`config.mk`:
```
export PLATFORM = ihp-sg13g2
export DESIGN_NAME = rx_frame_ctrl
export DESIGN_NICKNAME = d
export VERILOG_FILES = /design/src/rtl/rx_pkg.sv /design/src/rtl/rx_sync.sv /design/src/rtl/rx_frame_ctrl.sv
export SDC_FILE = /design/constraint.sdc
export NUM_CORES = 1
export LEC_CHECK = 0
export ABC_CLOCK_PERIOD_IN_PS = 1090
export BUFFER_PORTS_ARGS = -buffer_cell sg13g2_buf_4
export CAP_MARGIN = 20
export CORE_MARGIN = 20
export CORE_UTILIZATION = 40
export DETAILED_ROUTE_END_ITERATION = 10
export PLACE_DENSITY = 0.64
export SLEW_MARGIN = 20
export SYNTH_ARGS = -nofsm -noshare
export SYNTH_HDL_FRONTEND = slang
export SYNTH_HIERARCHICAL = 1
export SYNTH_SLANG_ARGS = --single-unit
export TNS_END_PERCENT = 30
```
`constraint.sdc`:
```
create_clock -name clk -period 1.09 [get_ports clk]
set_input_delay 0.0545 -clock clk [delete_from_list [all_inputs] [get_ports clk]]
set_output_delay 0.0545 -clock clk [all_outputs]
set_load 0.01 [all_outputs]
```
`src/rtl/rx_pkg.sv`:
```
// Shared types and defaults for the oversampled serial receivers.
// RX_PARITY_EN (defined in the top build) enables the PARITY state.
package rx_pkg;

  typedef enum logic [2:0] {
    IDLE,
    START,
    DATA,
    PARITY,
    STOP
  } rx_state_e;

  localparam int   DATA_BITS_DEF  = 4;
  localparam int   OVERSAMPLE_DEF = 4;
  localparam logic STOP_BIT_LEVEL = 1'b1;

endpackage

```
`src/rtl/rx_sync.sv`:
```
// Two-flop synchroniser for an idle-high serial line; resets to 1 so
// a reset release never looks like a start-bit falling edge.
module rx_sync (
  input  logic clk,
  input  logic rstn,
  input  logic async_in,
  output logic sync_out
);

  logic meta_q, sync_q;

  always_ff @(posedge clk or negedge rstn) begin
    if (!rstn) begin
      meta_q <= 1'b1;
      sync_q <= 1'b1;
    end else begin
      meta_q <= async_in;
      sync_q <= meta_q;
    end
  end

  assign sync_out = sync_q;

endmodule

```
`src/rtl/rx_frame_ctrl.sv`:
```
// Receive frame controller: start detect, mid-bit sampling, stop check and
// a one-entry valid/ready output buffer. RX_PARITY_EN adds an even-parity bit.
//
// state  | meaning
// IDLE   | waiting for a falling edge on the synchronised line
// START  | half a bit, then confirm the start bit is still low
// DATA   | one sample per bit time, shifted in LSB first
// PARITY | even-parity bit sample (RX_PARITY_EN only)
// STOP   | one bit time, then check the stop level and hand off
module rx_frame_ctrl
  import rx_pkg::*;
#(
  parameter int DATA_BITS  = DATA_BITS_DEF,
  parameter int OVERSAMPLE = OVERSAMPLE_DEF
) (
  input  logic                 clk,
  input  logic                 rstn,
  input  logic                 enable,
  input  logic                 rx_in,
  output logic [DATA_BITS-1:0] rx_data,
  output logic                 rx_valid,
  input  logic                 rx_ready,
  output logic                 frame_err,
  output logic                 overrun,
`ifdef RX_PARITY_EN
  output logic                 parity_err,
`endif
  output logic                 busy
);

  localparam int CW = $clog2(OVERSAMPLE);
  localparam int BW = $clog2(DATA_BITS + 1);
  localparam logic [CW-1:0] HALF_TC  = CW'(OVERSAMPLE / 2 - 1);
  localparam logic [CW-1:0] FULL_TC  = CW'(OVERSAMPLE - 1);
  localparam logic [BW-1:0] LAST_BIT = BW'(DATA_BITS - 1);

  rx_state_e state_q, state_d;
  logic                 rxs, rxs_dly_q;
  logic [CW-1:0]        clk_cnt_q, clk_cnt_d;
  logic [BW-1:0]        bit_cnt_q, bit_cnt_d;
  logic [DATA_BITS-1:0] shift_q, shift_d;
  logic [DATA_BITS-1:0] rx_data_q, rx_data_d;
  logic                 rx_valid_q, rx_valid_d;
  logic                 frame_err_q, frame_err_d;
  logic                 overrun_q, overrun_d;
  logic                 tick, sample_data, stop_done, good;
`ifdef RX_PARITY_EN
  logic                 par_bad_q, par_bad_d;
  logic                 parity_err_q, parity_err_d;
`endif

  rx_sync u_sync (
    .clk      (clk),
    .rstn     (rstn),
    .async_in (rx_in),
    .sync_out (rxs)
  );

  always_ff @(posedge clk or negedge rstn) begin
    if (!rstn) state_q <= IDLE;
    else       state_q <= state_d;
  end

  always_comb begin
    state_d = state_q;
    if (!enable) begin
      state_d = IDLE;
    end else begin
      case (state_q)
        IDLE:   if (rxs_dly_q && !rxs) state_d = START;
        START:  if (tick) state_d = rxs ? IDLE : DATA;
`ifdef RX_PARITY_EN
        DATA:   if (sample_data && bit_cnt_q == LAST_BIT) state_d = PARITY;
`else
        DATA:   if (sample_data && bit_cnt_q == LAST_BIT) state_d = STOP;
`endif
        PARITY: if (tick) state_d = STOP;
        STOP:   if (tick) state_d = IDLE;
        default: state_d = IDLE;
      endcase
    end
  end

  // START samples at half a bit; every other state samples after a full bit.
  always_comb begin
    tick        = (state_q == START) ? (clk_cnt_q == HALF_TC) : (clk_cnt_q == FULL_TC);
    sample_data = (state_q == DATA) && tick;
    stop_done   = enable && (state_q == STOP) && tick;
    busy        = (state_q != IDLE);
  end

  always_comb begin
    clk_cnt_d = clk_cnt_q;
    bit_cnt_d = bit_cnt_q;
    shift_d   = shift_q;
    if (state_d != state_q || state_q == IDLE) begin
      clk_cnt_d = '0;
      bit_cnt_d = '0;
    end else begin
      clk_cnt_d = tick ? '0 : clk_cnt_q + CW'(1);
      if (sample_data) bit_cnt_d = bit_cnt_q + BW'(1);
    end
    if (sample_data) shift_d = (shift_q >> 1) | (DATA_BITS'(rxs) << (DATA_BITS - 1));
  end

  // A new frame may only land in the buffer when it is empty or draining this cycle.
  always_comb begin
`ifdef RX_PARITY_EN
    par_bad_d = par_bad_q;
    if (state_q == PARITY && tick) par_bad_d = (^shift_q) ^ rxs;
    parity_err_d = stop_done && (rxs == STOP_BIT_LEVEL) && par_bad_q;
    good         = stop_done && (rxs == STOP_BIT_LEVEL) && !par_bad_q;
`else
    good         = stop_done && (rxs == STOP_BIT_LEVEL);
`endif
    frame_err_d = stop_done && (rxs != STOP_BIT_LEVEL);
    overrun_d   = good && rx_valid_q && !rx_ready;
    rx_data_d   = rx_data_q;
    rx_valid_d  = rx_valid_q;
    if (rx_valid_q && rx_ready) rx_valid_d = 1'b0;
    if (good && !(rx_valid_q && !rx_ready)) begin
      rx_data_d  = shift_q;
      rx_valid_d = 1'b1;
    end
  end

  always_ff @(posedge clk or negedge rstn) begin
    if (!rstn) begin
      rxs_dly_q   <= 1'b1;
      clk_cnt_q   <= '0;
      bit_cnt_q   <= '0;
      shift_q     <= '0;
      rx_data_q   <= '0;
      rx_valid_q  <= 1'b0;
      frame_err_q <= 1'b0;
      overrun_q   <= 1'b0;
`ifdef RX_PARITY_EN
      par_bad_q    <= 1'b0;
      parity_err_q <= 1'b0;
`endif
    end else begin
      rxs_dly_q   <= rxs;
      clk_cnt_q   <= clk_cnt_d;
      bit_cnt_q   <= bit_cnt_d;
      shift_q     <= shift_d;
      rx_data_q   <= rx_data_d;
      rx_valid_q  <= rx_valid_d;
      frame_err_q <= frame_err_d;
      overrun_q   <= overrun_d;
`ifdef RX_PARITY_EN
      par_bad_q    <= par_bad_d;
      parity_err_q <= parity_err_d;
`endif
    end
  end

  assign rx_data   = rx_data_q;
  assign rx_valid  = rx_valid_q;
  assign frame_err = frame_err_q;
  assign overrun   = overrun_q;
`ifdef RX_PARITY_EN
  assign parity_err = parity_err_q;
`endif

endmodule

```
* Yosys cells after proc, flatten, opt, wreduce, memory -nomap -nowiden *
Cells that the tools add are included.

operators by class
  add/subtract/negate cells = 2
  eq/ne operators = 8
  mux-type cells = 15
  bitwise operators = 2
  reduce and logical (&&, ||, !) cells = 20

operator list
  cell                                                              count
  3-bit 2-to-1 mux                                                  8
  3-bit case mux with 5 select lines                                1
  1-bit logical AND                                                 12
  3-bit by 2-bit == test with 1-bit output (second input constant)  3
  2-bit 2-to-1 mux                                                  3
  3-bit by 4-bit bitwise OR with 4-bit output                       1
  2-bit nonzero test                                                2
  3-bit by 1-bit adder with 3-bit output (second input constant)    1
  3-bit by 1-bit == test with 1-bit output (second input constant)  1
  3-bit == test (second input constant)                             1
  1-bit logical NOT                                                 3
  3-bit logical NOT                                                 1
  1-bit 2-to-1 mux                                                  3
  3-bit inequality test                                             1
  3-bit nonzero test                                                1
  2-bit by 1-bit adder with 2-bit output (second input constant)    1
  2-bit by 1-bit == test with 1-bit output (second input constant)  1
  2-bit == test (second input constant)                             1
  1-bit logical OR                                                  1
  1-bit NOT                                                         1

word-level totals
  bits in registers = 22
  word-level logic and storage cells = 58

* Longest topological paths before layout *
  word-level depth = 10
  mapped depth = 5
  gate-level depth less buffers = 4

* By module *
The synthesis kept the hierarchy.

by module, submodules not included
  module         times used  cells each  area each (um^2)  sequential area each (um^2)
  rx_frame_ctrl  1           87          1700.1            979.8
  rx_sync        1           4           112.5             98.0

* Worst setup path before layout *
OpenSTA, ideal clock, no wires.

  path kind = reg2reg
  from = reg clk_cnt_q[1]
  to = reg rx_data_q[0] (netlist: rx_data[0])
  arrival = 846 ps
  path slack = 122 ps
  stages on the path, launching flop included = 5
  path buffers = 0
  cells stage by stage = dfrbpq_1 and3_1 nand4_1 nor2b_2 mux2_1

on the way
  word-level cells in the longest chain between the ends = 5

RTL lines
  what                                                                              line                  text
  from (decl)                                                                       rx_frame_ctrl.sv:39   logic [CW-1:0] clk_cnt_q, clk_cnt_d;
  from (signal assigned)                                                            rx_frame_ctrl.sv:143  clk_cnt_q <= clk_cnt_d;
  2-bit == test / 2-bit by 1-bit == test with 1-bit output (equally long branches)  rx_frame_ctrl.sv:86   tick = (state_q == START) ? (clk_cnt_q == HALF_TC) : (clk_cnt_q == FULL_TC);
  1-bit 2-to-1 mux *                                                                rx_frame_ctrl.sv:86
  1-bit logical AND *                                                               rx_frame_ctrl.sv:88   stop_done = enable && (state_q == STOP) && tick;
  1-bit logical AND *                                                               rx_frame_ctrl.sv:114  good = stop_done && (rxs == STOP_BIT_LEVEL);
  1-bit logical AND *                                                               rx_frame_ctrl.sv:121  if (good && !(rx_valid_q && !rx_ready)) begin
  to (signal assigned)                                                              rx_frame_ctrl.sv:146  rx_data_q <= rx_data_d;
  to (decl)                                                                         rx_frame_ctrl.sv:42   logic [DATA_BITS-1:0] rx_data_q, rx_data_d;

Every way passes the cells marked *; elsewhere a longest branch is shown, timed or not.
A chain may end at the register's enable or synchronous reset.

* Worst setup path after layout *
  from = reg state_q[1]
  to = reg clk_cnt_q[1]

on the way
  word-level cells in the longest chain between the ends = 10

RTL lines
  what                                      line                                      text
  from (decl)                               rx_frame_ctrl.sv:37                       rx_state_e state_q, state_d;
  from (signal assigned)                    rx_frame_ctrl.sv:61                       else state_q <= state_d;
  3-bit by 1-bit == test with 1-bit output  rx_frame_ctrl.sv:69, rx_frame_ctrl.sv:86
  1-bit 2-to-1 mux                          rx_frame_ctrl.sv:86
  1-bit logical AND                         rx_frame_ctrl.sv:87                       sample_data = (state_q == DATA) && tick;
  1-bit logical AND                         rx_frame_ctrl.sv:75                       DATA: if (sample_data && bit_cnt_q == LAST_BIT) state_d = STOP;
  3-bit 2-to-1 mux                          rx_frame_ctrl.sv:75
  3-bit case mux with 5 select lines        rx_frame_ctrl.sv:69                       case (state_q)
  3-bit 2-to-1 mux                          rx_frame_ctrl.sv:66                       if (!enable) begin
  3-bit inequality test                     rx_frame_ctrl.sv:96                       if (state_d != state_q || state_q == IDLE) begin
  1-bit logical OR                          rx_frame_ctrl.sv:96
  2-bit 2-to-1 mux *                        rx_frame_ctrl.sv:96
  via clk_cnt_d[1]                          rx_frame_ctrl.sv:39

Mark *: on every way through the listed nets, which the timed path passes. The rest lies on a longest branch.

==> impl_metrics.ini <==
[cts]
clk_latency_ns = 0.19
cts-root-buf = buf_2
clockBufferDepth = 2
clk_pin_slew_ns = 0.06
cts_resized = 0
numCtsBuffers = 5
clock_sinks = 22
htreeDepth = 2
cts_tree = done

[place]
dp_hpwl_mm = 2.12
place.gp.congestion = 0.469
port_buffers = 12

[final_layout]
regArea_sq_mm = 0.00108
drive_above_1_share_pct = 18.0
antenna_cells = 0
nFillCells = 246
nets = 133
multi_input_area_sq_um = 684
area_growth_pct = 21.7

[setup_path]
end_kind = flop
path_delay_family = buffers and inverters
crit_top_cell = buf_1
cp_slowest_cell = dfrbpq_1
cpPeakStageDelay_ns = 0.23
critical_path_buf_inv_count = 3
crit_fanout = 5
criticalPathCategory = flop to flop
path_cells = buf_1 -> inv_1 -> o21ai_1 -> a221oi_1 -> buf_1 -> nor3_1
worst_ep_arrival_time_ns = 1.06
startpoint_type = flop
crit_required_ns = 1.15

[die]
num_io_pins = 13
dieArea_sq_mm = 0.0115
die_w_um = 107
fp.dieH_um = 107
rows = 17
start_util_pct = 42.3
core_area_sq_mm = 0.00429
taps = 0

[sta]
max_slew_margin_pct = 91.7
final-setup-viol-count = 0
hold_slack_ns = 0.0521
skew_ns = 0.00724
final_max_slew_viol_count = 0
worstMarginPinSlew_ns = 0.208
drv_fanout = 0
tns_ns = 0
rsz0062_at_grt = false
hold_viol_final = 0
timing.fmax_mhz = 1000
fin_crit_sh_pct = 91.8
post-route-min-period_ns = 1.00

[power]
peakVddDrop_v = 0.00451
p_per_area_mw_per_mm2 = 653
p_leak_nw = 141
power_mw = 1.44
power_frac_clock_pct = 17.5
intPower_mw = 1.23
power.switching_mw = 0.209
swShare_pct = 14.5
pwr-share-seq_pct = 76.7
p_comb_share_pct = 5.7

[yosys]
ys_types = 26
yosysTopAreaCell = dfrbpq_1
synth_cells = 91
ys.flop_type = dfrbpq_1
ys_warn_count = 4
yosys_register_bits = 22
synth_common_cells = dfrbpq_1, mux2_1, nand2_1, nor3_1
yosysTopAreaCellShare_pct = 59.5
syn_avg_cell_area_sq_um = 19.9
synth_area_leaders = dfrbpq_1, mux2_1, nor3_1
synth_nets = 96
syn_area_sq_mm = 0.00181
synth_seq_area_share_pct = 59.5
yosysMostFrequentCell = dfrbpq_1

[drt]
drtAntennaViolNets = 0
drcViolationCount = 0
drtPass1Iterations = 4
vias_per_cell = 5.80
wl_metal2_mm = 1.36
route.metal3.wl_mm = 1.19
dr.first_iter.drc_count = 24
metal4_length_um = 79
wl_per_cell_um = 20.5
vias = 742
routed_wl_mm = 2.62

[global_routing]
grt.total_usage_pct = 3.62
overflow = 0
grt_pass1_vias = 750
grt_max_degree = 9
antenna_found_initial = 0
grt_pass1_wl_mm = 4.33

[job]
maxCapViolations = 0

[run_status]
status = finished, final reports clean

[hold_path]
min_path_type = primary input to asynchronous set/reset pin
[worst register-to-register path: stages, from the launching register on]
cell,delay (ns)
dfrbpq_1,0.23
buf_1,0.14
inv_1,0.07
o21ai_1,0.10
a221oi_1,0.08
buf_1,0.13
nor3_1,0.12
[logic make-up (layout without fill, tap and decap cells)]
group,after synthesis,in the layout,synth area share (%)
compound gates,11,11,6.51
xor+xnor,4,4,3.20
buf+inv,8,45,2.80
flops,22,22,59.5
mux,8,8,8.01
simple gates,38,38,20.0
[path summary, 6_finish.rpt]
kind | from | end | slack (ns) | depth (start not counted)
max | state_q[1] | clk_cnt_q[1] | 0.09 | 6
min | rstn | clk_cnt_q[1] | 0.05 | 1
max reg2reg | state_q[1] | clk_cnt_q[1] | 0.09 | 6
min reg2reg | u_sync/meta_q | u_sync/sync_out | 0.20 | 0
max in group asynchronous | rstn | state_q[0] | 0.76 | 2
min in group clk | enable | state_q[1] | 0.07 | 3
[layout by cell type, fill, tap and decap left out, types with 2 or more instances in the layout]
master / count
buf_4: 12
nor2b_1: 3
nor3_1: 6
a221oi_1: 2
nor2_1: 4
dlygate4sd3_1: 2
nand2_1: 6
mux2_1: 8
o21ai_1: 3
nand3_1: 2
a21o_1: 2
buf_2: 5
inv_2: 2
buf_1: 16
and2_1: 2
a21oi_1: 4
dfrbpq_1: 22
nor4_1: 2
and4_1: 2
inv_1: 7
xnor2_1: 3
nand2b_1: 5
[per-stage QoR]
stage,area (sq um),utilization (%),worst slack [ns],instances
after floorplan,1810,-,0.122,91
after global placement,2120,49.4,0.0943,119
after detailed placement,2120,49.4,0.103,119
after CTS,2190,51.1,0.0812,127
after global routing,2210,51.5,0.0214,128
final,2210,51.5,0.0899,128
[per-layer routing]
layer	track usage [%]	share of wire, %
Metal5	0	0
Metal4	0	3.0
Metal3	5.82	45
Metal2	9.05	52
[layout make-up]
class | instances | area share [%]
multi-input combinational | 61 | 31.0
inverter | 7 | 1.89
clock inverter | 2 | 0.493
timing repair buffer | 31 | 15.7
clock buffer | 5 | 2.06
sequential | 22 | 48.8
[power groups by stage]
stage | combinational (mW) | sequential [mW] | clock (mW)
3_5_place_dp | 0.0783 | 1.12 | 0
2_1_floorplan | 0.0366 | 1.12 | 0
3_3_place_gp | 0.0781 | 1.12 | 0
6_report | 0.0826 | 1.11 | 0.253
5_1_grt | 0.0898 | 1.10 | 0.298
4_1_cts | 0.0811 | 1.10 | 0.266
[state kept, by name (all words and copies together) (netlist names)]
signal and count:
rxs_dly_q 1, rx_valid 1, state_q 3, frame_err 1, clk_cnt_q 2, bit_cnt_q 3, rx_data 4, overrun 1
u_sync/sync_out 1, shift_q 4, u_sync/meta_q 1
[what timing repair did]
| item | 4_1_cts | 5_1_grt |
|---|---|---|
| endpoints found under the hold margin | 1 | 1 |
| setup buffers | 0 | 0 |
| hold buffers | 1 | 1 |
No activity file was read; power rests on OpenSTA's default activity.
